## src/rtl/cursor_ctrl.sv

```systemverilog
// Board-cursor controller: decodes keyboard events into clamped cursor moves
// with hold-to-repeat, plus a one-cycle placement pulse on space.
module cursor_ctrl #(
    parameter int BOARD_N       = 15,
    parameter int REPEAT_DELAY  = 50_000_000,
    parameter int REPEAT_PERIOD = 10_000_000
) (
    input  logic        clk,
    input  logic        rstn,
    input  logic [10:0] key_event,
    input  logic        lock,
    output logic [3:0]  cursor_x,
    output logic [3:0]  cursor_y,
    output logic        is_pressed,
    output logic        moved,
    output logic        blocked
);

    localparam int RPT_MAX = (REPEAT_DELAY > REPEAT_PERIOD) ? REPEAT_DELAY : REPEAT_PERIOD;
    localparam int CNT_W   = (RPT_MAX > 1) ? $clog2(RPT_MAX) : 1;

    localparam logic [CNT_W-1:0] DELAY_LAST  = CNT_W'(REPEAT_DELAY - 1);
    localparam logic [CNT_W-1:0] PERIOD_LAST = CNT_W'(REPEAT_PERIOD - 1);
    localparam logic [3:0]       CENTER      = 4'((BOARD_N - 1) / 2);
    localparam logic [3:0]       EDGE_MAX    = 4'(BOARD_N - 1);

    localparam logic [1:0] ST_IDLE   = 2'd0;
    localparam logic [1:0] ST_DELAY  = 2'd1;
    localparam logic [1:0] ST_REPEAT = 2'd2;

    // Direction codes: Q W E A D Z X C
    localparam logic [2:0] DIR_Q = 3'd0;
    localparam logic [2:0] DIR_W = 3'd1;
    localparam logic [2:0] DIR_E = 3'd2;
    localparam logic [2:0] DIR_A = 3'd3;
    localparam logic [2:0] DIR_D = 3'd4;
    localparam logic [2:0] DIR_Z = 3'd5;
    localparam logic [2:0] DIR_X = 3'd6;
    localparam logic [2:0] DIR_C = 3'd7;

    logic [3:0]       x_q, x_d, y_q, y_d;
    logic             pressed_q, pressed_d;
    logic             moved_q, moved_d;
    logic             blocked_q, blocked_d;
    logic             prev_valid_q, prev_valid_d;
    logic [1:0]       state_q, state_d;
    logic [2:0]       held_dir_q, held_dir_d;
    logic [CNT_W-1:0] cnt_q, cnt_d;

    logic       key_dir_valid;
    logic [2:0] key_dir;
    logic       is_space;
    logic       new_ev, ev_ok;
    logic       held_active, dir_make, start_move, release_held, space_press, tick;
    logic       do_move;
    logic [2:0] mv_dir;
    logic       dx_neg, dx_pos, dy_neg, dy_pos;
    logic       move_ok;

    always_comb begin
        key_dir_valid = 1'b1;
        key_dir       = DIR_Q;
        case (key_event[7:0])
            8'h51, 8'h71: key_dir = DIR_Q;
            8'h57, 8'h77: key_dir = DIR_W;
            8'h45, 8'h65: key_dir = DIR_E;
            8'h41, 8'h61: key_dir = DIR_A;
            8'h44, 8'h64: key_dir = DIR_D;
            8'h5A, 8'h7A: key_dir = DIR_Z;
            8'h58, 8'h78: key_dir = DIR_X;
            8'h43, 8'h63: key_dir = DIR_C;
            default:      key_dir_valid = 1'b0;
        endcase
    end

    assign is_space     = (key_event[7:0] == 8'h20);
    assign new_ev       = key_event[10] & ~prev_valid_q;
    assign ev_ok        = new_ev & ~key_event[9];
    assign held_active  = (state_q != ST_IDLE);
    assign dir_make     = ev_ok & key_dir_valid & ~key_event[8];
    // Typematic re-makes of the held key are dropped; the internal timer owns repeats
    assign start_move   = dir_make & ~(held_active & (key_dir == held_dir_q));
    assign release_held = ev_ok & key_dir_valid & key_event[8] & held_active &
                          (key_dir == held_dir_q);
    assign space_press  = ev_ok & is_space & ~key_event[8];
    assign tick         = ((state_q == ST_DELAY)  && (cnt_q == DELAY_LAST)) ||
                          ((state_q == ST_REPEAT) && (cnt_q == PERIOD_LAST));

    // A fresh move or a release overrides a coincident repeat tick
    assign do_move = start_move | (tick & ~release_held);
    assign mv_dir  = start_move ? key_dir : held_dir_q;

    always_comb begin
        dx_neg = 1'b0;
        dx_pos = 1'b0;
        dy_neg = 1'b0;
        dy_pos = 1'b0;
        case (mv_dir)
            DIR_Q: begin dx_neg = 1'b1; dy_neg = 1'b1; end
            DIR_W: begin                dy_neg = 1'b1; end
            DIR_E: begin dx_pos = 1'b1; dy_neg = 1'b1; end
            DIR_A: begin dx_neg = 1'b1;                end
            DIR_D: begin dx_pos = 1'b1;                end
            DIR_Z: begin dx_neg = 1'b1; dy_pos = 1'b1; end
            DIR_X: begin                dy_pos = 1'b1; end
            default: begin dx_pos = 1'b1; dy_pos = 1'b1; end
        endcase
    end

    assign move_ok = !(dx_neg && (x_q == 4'd0))     && !(dx_pos && (x_q == EDGE_MAX)) &&
                     !(dy_neg && (y_q == 4'd0))     && !(dy_pos && (y_q == EDGE_MAX));

    always_comb begin
        x_d          = x_q;
        y_d          = y_q;
        pressed_d    = 1'b0;
        moved_d      = 1'b0;
        blocked_d    = 1'b0;
        prev_valid_d = key_event[10];
        state_d      = state_q;
        held_dir_d   = held_dir_q;
        cnt_d        = held_active ? (cnt_q + CNT_W'(1)) : '0;

        if (lock) begin
            state_d = ST_IDLE;
            cnt_d   = '0;
        end else begin
            pressed_d = space_press;
            if (do_move) begin
                cnt_d = '0;
                if (move_ok) begin
                    moved_d = 1'b1;
                    if (dx_neg) x_d = x_q - 4'd1;
                    if (dx_pos) x_d = x_q + 4'd1;
                    if (dy_neg) y_d = y_q - 4'd1;
                    if (dy_pos) y_d = y_q + 4'd1;
                end else begin
                    blocked_d = 1'b1;
                end
            end
            if (start_move) begin
                held_dir_d = key_dir;
                state_d    = ST_DELAY;
            end else if (release_held) begin
                state_d = ST_IDLE;
                cnt_d   = '0;
            end else if (tick && (state_q == ST_DELAY)) begin
                state_d = ST_REPEAT;
            end
        end
    end

    always_ff @(posedge clk or negedge rstn) begin
        if (!rstn) begin
            x_q          <= CENTER;
            y_q          <= CENTER;
            pressed_q    <= 1'b0;
            moved_q      <= 1'b0;
            blocked_q    <= 1'b0;
            prev_valid_q <= 1'b0;
            state_q      <= ST_IDLE;
            held_dir_q   <= DIR_Q;
            cnt_q        <= '0;
        end else begin
            x_q          <= x_d;
            y_q          <= y_d;
            pressed_q    <= pressed_d;
            moved_q      <= moved_d;
            blocked_q    <= blocked_d;
            prev_valid_q <= prev_valid_d;
            state_q      <= state_d;
            held_dir_q   <= held_dir_d;
            cnt_q        <= cnt_d;
        end
    end

    assign cursor_x   = x_q;
    assign cursor_y   = y_q;
    assign is_pressed = pressed_q;
    assign moved      = moved_q;
    assign blocked    = blocked_q;

endmodule

```

## config.mk

```make
export PLATFORM = asap7
export DESIGN_NAME = cursor_ctrl
export DESIGN_NICKNAME = d
export VERILOG_FILES = /design/src/rtl/cursor_ctrl.sv
export SDC_FILE = /design/constraint.sdc
export NUM_CORES = 1
export LEC_CHECK = 0
export ABC_AREA = 0
export CAP_MARGIN = 20
export CORE_AREA = 1 1 9.8 10
export CORNER = BC
export CTS_BUF_LIST = BUFx16f_ASAP7_75t_R
export DETAILED_ROUTE_END_ITERATION = 8
export DIE_AREA = 0 0 10.8 11
export DONT_BUFFER_PORTS = 1
export MAX_ROUTING_LAYER = M5
export PLACE_DENSITY = 0.73
export SKIP_LAST_GASP = 1
export SLEW_MARGIN = 10
export SYNTH_ARGS = -nofsm -noshare
export SYNTH_HDL_FRONTEND = slang
export SYNTH_SLANG_ARGS = --single-unit
```

## constraint.sdc

```tcl
# times in ps, capacitances in fF
create_clock -name clk -period 353 [get_ports clk]
set_clock_uncertainty 10 [all_clocks]
set_input_delay 17.65 -clock clk [delete_from_list [all_inputs] [get_ports clk]]
set_output_delay 17.65 -clock clk [all_outputs]
set_load 2 [all_outputs]
```

==> results of run 1 <==
[power groups by stage]
stage / sequential [mW] / clock (mW) / combinational, mW
after floorplan: 0.124 / 0 / 0.0636
after global placement: 0.125 / 0 / 0.0648
after detailed placement: 0.125 / 0 / 0.0655
after CTS: 0.123 / 0.210 / 0.0716
after global routing: 0.123 / 0.215 / 0.0754
final: 0.123 / 0.208 / 0.0716
[flip-flops by register name (all words and copies together) (netlist names)]
signal,flops
blocked,1
cnt_q,26
cursor_x,4
cursor_y,4
held_dir_q,3
is_pressed,1
moved,1
prev_valid_q,1
state_q,2
[metal layers]
layer,share of wire,GRT usage
M2,0.39,0.174
M3,0.48,0.135
M4,0.10,0.0273
M5,0.017,0.0140
M6,0,-
M7,0,-
[per-stage QoR]
step | total power [mW] | setup WS (ps)
6_report | 0.403 | 9.07
5_1_grt | 0.414 | 1.60
4_1_cts | 0.404 | 8.47
3_5_place_dp | 0.190 | 10.8
3_3_place_gp | 0.190 | 13.3
2_1_floorplan | 0.188 | -25.6
[critical path: cells and delay by family (launching register included)]
kind	cells	cell delay (ps)
flip-flops	1	44
AND/OR/NAND/NOR	9	250
XOR/XNOR	1	25
[cells in the mapped netlist, types with 6 or more instances]
cell type,instances
DFFASRHQNx1,43
INVx1,35
AND3x1,28
NAND2x1,26
OR3x1,13
AND2x2,12
OR2x2,12
AO21x1,11
NOR2x1,11
OA21x2,11
OR4x1,9
OAI21x1,8
XNOR2x2,8
AND4x1,7
BUFx2,6
OA211x2,6
[kinds of logic (layout without fill, tap and decap cells)]
| group | after synthesis | in the layout |
|---|---|---|
| compound gates | 57 | 57 |
| xor+xnor | 13 | 13 |
| fa+ha+maj | 3 | 3 |
| buf+inv | 42 | 61 |
| flops | 43 | 43 |
| other cells | 1 | 43 |
| simple gates | 131 | 131 |
[cell type report]
type	instances	area, sq um	area share
inverter	35	1.53	0.0327
tie	43	1.88	0.0402
timing repair buffer	18	1.44	0.0309
clock inverter	3	0.190	0.00405
clock buffer	5	1.60	0.0343
tap	66	1.92	0.0412
multi-input combinational	204	21.9	0.468
sequential	43	16.3	0.349
[worst max-delay path by stage]
stage             start   endpoint  slack, ps
2_1_floorplan  cnt_q[0]  cnt_q[25]        -26
3_3_place_gp   cnt_q[3]  cnt_q[25]         13
3_5_place_dp   cnt_q[3]  cnt_q[25]         11
4_1_cts        cnt_q[3]  cnt_q[25]          8
5_1_grt        cnt_q[3]  cnt_q[25]          2
6_report       cnt_q[4]  cnt_q[25]          9
[repair_timing]
item | 4_1_cts | 5_1_grt
setup endpoints to repair | 0 | 1
setup buffers | 0 | 1
hold buffers | 9 | 0
hold endpoints to repair | 52 | 0
==> impl_results.md, run 1 <==
- DP Cell Count: around 400
- Pleak: ~24 nW
- Top Ports: 25
- Crit path max fanout: 4
- Fillcell total: 432
- # H-tree levels: 2
- Relative max-transition margin: 0.526
- WL M3: roughly 320 um
- GR Overflow Total: 0
- Cell mode on critical path: OR3x1
- Post-Route WL: around 660 um
- Reg2reg start: cnt_q[4]
- Via-to-Cell Ratio: between 6 and 7
- Post-CTS Resized: 0
- GRT Util Overall: 0.0925
- First-pass DRT Iterations: 3
- Min Tclk post-route: 344 ps
- Sw frac: 0.300
- Least-Margin Pin Slew: about 150 ps
- RSZ-0062 raised after global routing: false
- Main synth FF type: DFFASRHQNx1
- FF-to-FF path depth: 10
- Most frequent cells in the layout: 43 x DFFASRHQNx1, 43 x TIEHIx1, 36 x INVx1
- Global-route wire length before repair: approximately 1100 um
- Final setup fails: 0
- Post-synthesis adder-cell area fraction: 0.0152
- Switching Power: 0.121 mW
- Fmax: 2910 MHz
- Slowest CP cell: DFFASRHQNx1
- Simple-gate share of the synthesized area: 0.302
- Reg power frac: 0.305
- Fin area: around 47 sq um
- Per-cell routed wire length: approximately 1.6 um
- Bufs on Longest Clock Path: 2
- Failing checks: hold timing
- Largest family of logic cells by synthesized area: simple AND/OR/NAND/NOR gates
- Total Die Area: roughly 120 sq um
- Reg2Reg Capture Point: cnt_q[25]
- Minimum hold slack: -0.446 ps
- Core area: roughly 78 sq um
- Cells taking the most area after synthesis: DFFASRHQNx1 40%, AND3x1 6.1%, NAND2x1 5.6%, INVx1 3.8%, XNOR2x2 3.2%
- Yosys warning total: 1
- Mapped cell area: about 40 sq um
- Critical path's largest stage delay: approximately 44 ps
- Worst Path Arrival: roughly 350 ps
- Internal: approximately 0.28 mW
- Antenna cells: 0
- Asr flop ratio synth: 1.00
- CTS Root Buffer Type: BUFx16f
- TNS Setup: 0 ps
- Crit-path cells: OR5x1 > OR3x2 > OR5x1 > OR4x1 > OR3x1 > OR3x1 > OR3x1 > OR3x1 > XOR2x2 > AND2x4
- Routed M2 length: ~260 um
- Fin crit share: 0.974
- Initial core utilization: 0.517
- Slew Viols, Final: 0
- Die Wd: 10.8 um
- Critical path class: register to register
- Seq/Total Area, Yosys: 0.405
- Port bufs: 0
- Post-DP Area: 44.2 sq um
- Largest net degree at the start of global routing: 44
- Worst setup SP type: register
- Sink Count: between 40 and 50
- Worst-path clk slew: around 9.1 ps
- Outcome: complete, but fails checks
- Drt initial violations: 56
- Avg Inst Size Synth: approximately 0.14 sq um
- Area Growth Syn to Fin: 16.1%
- WP data required: around 360 ps
- Yosys top cell by area: DFFASRHQNx1
- M4 WL: 69 um
- Total number of vias: around 2800
- Die height: around 11 um
- Post-route ant nets: 0
- GP Congestion: ~0.58
- Proportion of layout cells with a drive suffix above 1: 0.239
- Cts bufs inserted: 5
- Placement Rows: 33
- Flop-to-flop setup slack: slightly above 9 ps
- Worst vdd ir: just over 0.003 V
- Fin nets: between 300 and 400
- CTS tree: done
- Hpwl dp: between 400 and 500 um
- Remaining DRCs: 0
- Clk pwr share: 0.517
- Vias in the first global route: 2541
- Synth unique cells: 36
- Clock latency on the worst-skew pair: between 30 and 40 ps
- Worst min-delay path class: input port to asynchronous set/reset pin
- Post-route insts no fill: between 400 and 500
- CP endpoint kind: register
- Synth top area share: 0.405
- Final hold vios: 1
- FF+latch count, synth: 43
- Max cap viols: 0
- Post-synthesis xor/xnor area fraction: 0.0518
- Comb pwr share: 0.178
- Core Util, Final: 0.600
- Pwr dens: between 8000 and 9000 nW/um^2
- Compound-Gate Fraction of Synth Area: 0.174
- Mapped Cells: 290
(Power assumes the default switching activity.)
==> inputs of run 2 (changes only) <==
Settings changed: CELL_PAD_IN_SITES_DETAIL_PLACEMENT set to 1, CELL_PAD_IN_SITES_GLOBAL_PLACEMENT set to 2, CORE_AREA 1 1 9.8 10 to 1 1 11.3 11.5, DIE_AREA 0 0 10.8 11 to 0 0 12.3 12.5, PLACE_DENSITY 0.73 to not set, PLACE_DENSITY_LB_ADDON set to 0.1.
==> run 2 against run 1 <==
Against the previous run: critical endpoint unchanged; final cell count increased by 3.1%; the flow now finishes without violations; highest routed layer unchanged; via count shrank 0.25%; hold slack improved by 1.8 ps; critical path depth did not move.
==> impl_results.md, run 2 (synthesis results as in run 1) <==
- GR Overflow Total: 0
- Buffers plus inverters on the worst setup path: 0
- Total Die Area: ~150 sq um
- FF-to-FF path depth: 10
- Drt initial violations: 88
- Crit-path cells: OR5x1 > OR3x2 > OR5x1 > OR4x1 > OR3x1 > OR3x1 > OR3x1 > OR3x1 > XOR2x2 > AND2x4
- Clock latency on the worst-skew pair: between 30 and 40 ps
- Per-cell routed wire length: ~1.8 um
- Via-to-Cell Ratio: roughly 6.5
- Clk pwr share: 0.510
- Reg2Reg Capture Point: cnt_q[25]
- CTS tree: done
- Slowest CP cell: DFFASRHQNx1
- Critical path origin: cnt_q[4]
- Sink Count: between 40 and 50
- Switching Power: 0.118 mW
- Fillcell total: roughly 680
- Area Growth Syn to Fin: 17.4%
- Least-Margin Pin Slew: about 150 ps
- Top Ports: 25
- Slew Viols, Final: 0
- Largest net degree at the start of global routing: 44
- Largest register FFs: 26
- First-pass DRT Iterations: 4
- Post-DP Area: 44.5 sq um
- Bufs on Longest Clock Path: 2
- Min Tclk post-route: approximately 350 ps
- Outcome: finished clean
- Flop-to-flop setup slack: ~7 ps
- GRT Util Overall: 0.0829
- Remaining DRCs: 0
- Fin area: ~47 sq um
- Pwr dens: 8430 nW/um^2
- Relative max-transition margin: 0.526
- Proportion of layout cells with a drive suffix above 1: 0.249
- Total number of vias: between 2000 and 3000
- Post-route insts no fill: 430
- Critical path class: register to register
- Cell mode on critical path: OR3x1
- GP Congestion: approximately 0.53
- Crit path to: cnt_q[25]
- Fin nets: approximately 370
- Minimum hold slack: around 1.3 ps
- Fin crit share: 0.980
- Final setup fails: 0
- Sw frac: 0.296
- Hpwl dp: approximately 570 um
- Worst vdd ir: around 0.0036 V
- Cts bufs inserted: 5
- Port bufs: 0
- Die height: 12.5 um
- Fmax: around 2900 MHz
- Initial core utilization: 0.383
- RSZ-0062 raised after global routing: false
- Most frequent cells in the layout: 43 x DFFASRHQNx1, 43 x TIEHIx1, 35 x INVx1
- CTS Root Buffer Type: BUFx16f
- Pleak: between 20 and 25 nW
- Final hold vios: 0
- Worst Path Arrival: 354 ps
- CP delay by family, top: simple AND/OR/NAND/NOR gates
- Vias in the first global route: 2692
- Worst min-delay path class: input port to asynchronous set/reset pin
- DP Cell Count: 409
- Crit path max fanout: 4
- Max cap viols: 0
- CP endpoint kind: register
- Reg2reg start: cnt_q[4]
- Antenna cells: 0
- Internal: 0.281 mW
- Worst setup SP type: register
- Post-route ant nets: 0
- # H-tree levels: 2
- Instance count on the critical path: 10
- Top reg by flops: cnt_q
- Critical path's largest stage delay: between 40 and 50 ps
- Placement Rows: 38
- Global-route wire length before repair: about 1300 um
- Worst-path clk slew: 8 ps
- Post-Route WL: 763 um
- Reg power frac: 0.308
- WP data required: 361 ps
- Core area: between 100 and 150 sq um
- Die Wd: between 10 and 15 um
- Comb pwr share: 0.182
run 2: metal layers:
layer,vias to the layer above,global-route usage,wire [um]
M7,-,-,0
M6,0,-,0
M5,0,0.0154,15
M4,12,0.0223,54
M3,100,0.130,375
M2,1571,0.142,318
M1,1095,-,-
run 2: per-stage QoR:
step | utilization | total power, mW | setup slack [ps] | setup TNS, ps
finish | 0.449 | 0.399 | 7.04 | 0
global route | 0.449 | 0.412 | 2.49 | 0
CTS | 0.447 | 0.402 | 4.32 | 0
detailed placement | 0.423 | 0.191 | 7.51 | 0
global placement | 0.423 | 0.191 | 11.6 | 0
floorplan | - | 0.188 | -25.6 | -33.8
run 2: area by class of cell:
| cell class | count | area (sq um) | area share |
|---|---|---|---|
| clock buffer | 5 | 1.60 | 0.0339 |
| tap | 76 | 2.22 | 0.0469 |
| sequential | 43 | 16.3 | 0.345 |
| multi-input combinational | 204 | 21.9 | 0.463 |
| timing repair buffer | 22 | 1.76 | 0.0373 |
| clock inverter | 2 | 0.117 | 0.00247 |
| inverter | 35 | 1.53 | 0.0324 |
| tie | 43 | 1.88 | 0.0398 |
run 2: power by group through the flow:
stage	Combinational [mW]	Clock, mW	Sequential, mW
final	0.0724	0.203	0.123
after global routing	0.0767	0.212	0.123
after CTS	0.0728	0.206	0.123
after detailed placement	0.0661	0	0.125
after global placement	0.0656	0	0.125
after floorplan	0.0636	0	0.124
run 2: what timing repair did:
action,4_1_cts,5_1_grt
endpoints found under the hold margin,52,0
endpoints found under the setup margin,0,1
resized for setup,0,0
hold buffers,11,0
setup buffers,0,3
run 2: worst min-delay path by stage:
stage | start | to | slack (ps) | cells past startpoint
after CTS | key_event[8] | state_q[1] | 0.9 | 3
after global routing | key_event[8] | state_q[1] | 2 | 3
after global placement | rstn | cursor_x[3] | -8 | 0
after floorplan | rstn | cursor_x[0] | -18 | 0
final | rstn | cursor_x[3] | 1 | 1
after detailed placement | rstn | cursor_x[3] | -8 | 0
run 2: worst reg2reg max path, stage delays in order, from the launching register on:
cell and delay (ps):
DFFASRHQNx1 44, OR5x1 39, OR3x2 27, OR5x1 30
OR4x1 34, OR3x1 25, OR3x1 28, OR3x1 30
OR3x1 26, XOR2x2 26, AND2x4 13
==> inputs of run 3 (changes only) <==
Settings changed: CTS_BUF_LIST BUFx16f_ASAP7_75t_R to not set.
Clock period 353 ps to 290 ps, I/O delays scaled along.
==> run 3 against run 2 <==
Against the previous run: the flow now finishes with violations (setup timing); critical path type unchanged; largest cell class unchanged; sequential power is 20% higher; combinational power is 45% higher; highest routed layer unchanged; register-to-register slack worse by 44 ps.
==> impl_results.md, run 3 (synthesis results as in run 1) <==
- Largest register FFs: 26
- Worst min-delay path class: input port to register
- Min Tclk post-route: ~330 ps
- Fin crit share: 1.13
- Core area: 105 sq um
- Bufs on Longest Clock Path: 2
- Fmax: 3060 MHz
- Top Ports: 25
- Switching Power: between 0.1 and 0.15 mW
- Per-cell routed wire length: ~1.7 um
- Relative max-transition margin: 0.548
- Most common cell after layout, fill and taps aside: BUFx3
- Drt initial violations: between 90 and 100
- Proportion of layout cells with a drive suffix above 1: 0.371
- Instance count on the critical path: 10
- Port bufs: 0
- Sink Count: 43
- Max cap viols: 0
- Crit path max fanout: 2
- CP endpoint kind: register
- Post-place setup slack: -36.8 ps
- Worst setup SP type: register
- Most frequent cells in the layout: 51 x BUFx3, 43 x DFFASRHQNx1, 43 x TIEHIx1
- Area Growth Syn to Fin: 28.4%
- Global-route wire length before repair: about 1300 um
- Total number of vias: ~3000
- Comb pwr share: 0.285
- Failing checks: setup timing
- Fin nets: approximately 430
- Reg power frac: 0.399
- Largest net degree at the start of global routing: 40
- Remaining DRCs: 0
- GP Congestion: approximately 0.53
- Internal: ~0.23 mW
- Hold Path Depth: 4
- M4 WL: around 54 um
- Hold Path Origin: key_event[8]
- Worst Path Arrival: roughly 350 ps
- Via-to-Cell Ratio: 6.14
- # H-tree levels: 2
- Slowest CP cell: DFFASRHQNx1
- Placement Rows: 38
- Fin worst setup slack: -37.1 ps
- Clk pwr share: 0.316
- Clock latency on the worst-skew pair: approximately 42 ps
- Die height: around 13 um
- Flop-to-flop setup slack: -37 ps
- Max layer used: M5
- Pleak: slightly above 30 nW
- First-pass DRT Iterations: 2
- WP data required: between 300 and 400 ps
- Pwr dens: between 7000 and 8000 nW/um^2
- Routed M2 length: roughly 350 um
- Post-route ant nets: 0
- Vias in the first global route: roughly 2900
- Buffers plus inverters on the worst setup path: 0
- GR Overflow Total: 0
- Reg2reg start: cnt_q[1]
- Die Wd: between 10 and 15 um
- Crit-path cells: OR5x1 > OR3x2 > OR5x1 > OR4x1 > OR3x1 > OR3x1 > OR3x1 > OR3x1 > XOR2x2 > AND2x4
- Slew Viols, Final: 0
- Critical path class: register to register
- FF-to-FF path depth: 10
- Initial core utilization: 0.383
- Cell mode on critical path: OR3x1
- Hpwl dp: just over 600 um
- Total Power: ~0.37 mW
- Final setup fails: 13
- CP delay by family, top: simple AND/OR/NAND/NOR gates
- WL M3: 391 um
- Antenna cells: 0
- Total Die Area: between 150 and 200 sq um
- Cts bufs inserted: 5
- RSZ-0062 raised after global routing: true
- Final hold vios: 0
- Outcome: complete, but fails checks
- Sw frac: 0.389
- Post-Route WL: between 800 and 900 um
- Fillcell total: 737
- CTS tree: done
- Worst vdd ir: about 0.0024 V
- Hold EP: state_q[0]
- Worst-path clk slew: roughly 33 ps
- Least-Margin Pin Slew: between 100 and 150 ps
- Critical path's largest stage delay: roughly 48 ps
- CTS Root Buffer Type: BUFx2
- Top reg by flops: cnt_q
- GRT Util Overall: 0.0883
- Reg2Reg Capture Point: cnt_q[25]
==> run 3: cell count changes in the layout (fill, tap and decap cells not counted), sizes merged <==
cell / change
BUF: +57
CKINVDC: +1
==> run 3: how the worst max path moves through the flow <==
stage	from	to	slack [ps]
after global placement	cnt_q[4]	cnt_q[25]	-34
final	cnt_q[1]	cnt_q[25]	-37
after floorplan	cnt_q[0]	cnt_q[25]	-88
after CTS	cnt_q[4]	cnt_q[25]	-44
after global routing	cnt_q[1]	cnt_q[25]	-44
after detailed placement	cnt_q[4]	cnt_q[25]	-37
==> run 3: metrics by stage <==
stage	hold WS, ps	cells	setup TNS, ps	util	instance area, sq um
final	2.58	488	-300	0.491	51.7
after global routing	0.854	488	-395	0.491	51.7
after CTS	0.301	482	-322	0.484	50.9
after detailed placement	-12.4	448	-252	0.456	48.0
after global placement	-12.8	448	-220	0.456	48.0
after floorplan	-21.3	332	-444	-	42.2
==> run 3: worst register-to-register path, stage delays in order (launching register included) <==
cell and delay [ps]:
DFFASRHQNx1 48, OR5x1 38, OR3x2 27, OR5x1 30
OR4x1 30, OR3x1 24, OR3x1 23, OR3x1 23
OR3x1 24, XOR2x2 26, AND2x4 13
==> run 3: layout make-up <==
cell class / count / area [sq um] / share of cell area
tie cells: 43 / 1.88 / 0.0364
flip-flops and latches: 43 / 16.3 / 0.315
clock buffers: 5 / 0.365 / 0.00705
multi-input cells: 204 / 22.1 / 0.428
well taps: 76 / 2.22 / 0.0428
clock inverters: 3 / 0.481 / 0.00930
repair buffers: 79 / 6.79 / 0.131
inverters: 35 / 1.56 / 0.0302
==> run 3: power groups by stage <==
| stage | Sequential [mW] | Clock (mW) | Combinational [mW] |
|---|---|---|---|
| floorplan | 0.151 | 0 | 0.0773 |
| global placement | 0.152 | 0 | 0.0931 |
| detailed placement | 0.152 | 0 | 0.0943 |
| CTS | 0.147 | 0.120 | 0.106 |
| global route | 0.148 | 0.127 | 0.111 |
| finish | 0.147 | 0.117 | 0.105 |
==> run 3: what timing repair did <==
item | 4_1_cts | 5_1_grt
endpoints found under the hold margin | 57 | 0
resized for setup | 2 | 6
setup endpoints to repair | 13 | 13
setup buffers | 3 | 7
pin swaps | 3 | 5
hold buffers | 24 | 0
==> run 3: layer usage <==
metal	GRT usage	vias up
M6	-	0
M1	-	1210
M3	0.137	86
M2	0.157	1687
M7	-	-
M4	0.0217	11
M5	0.0135	0
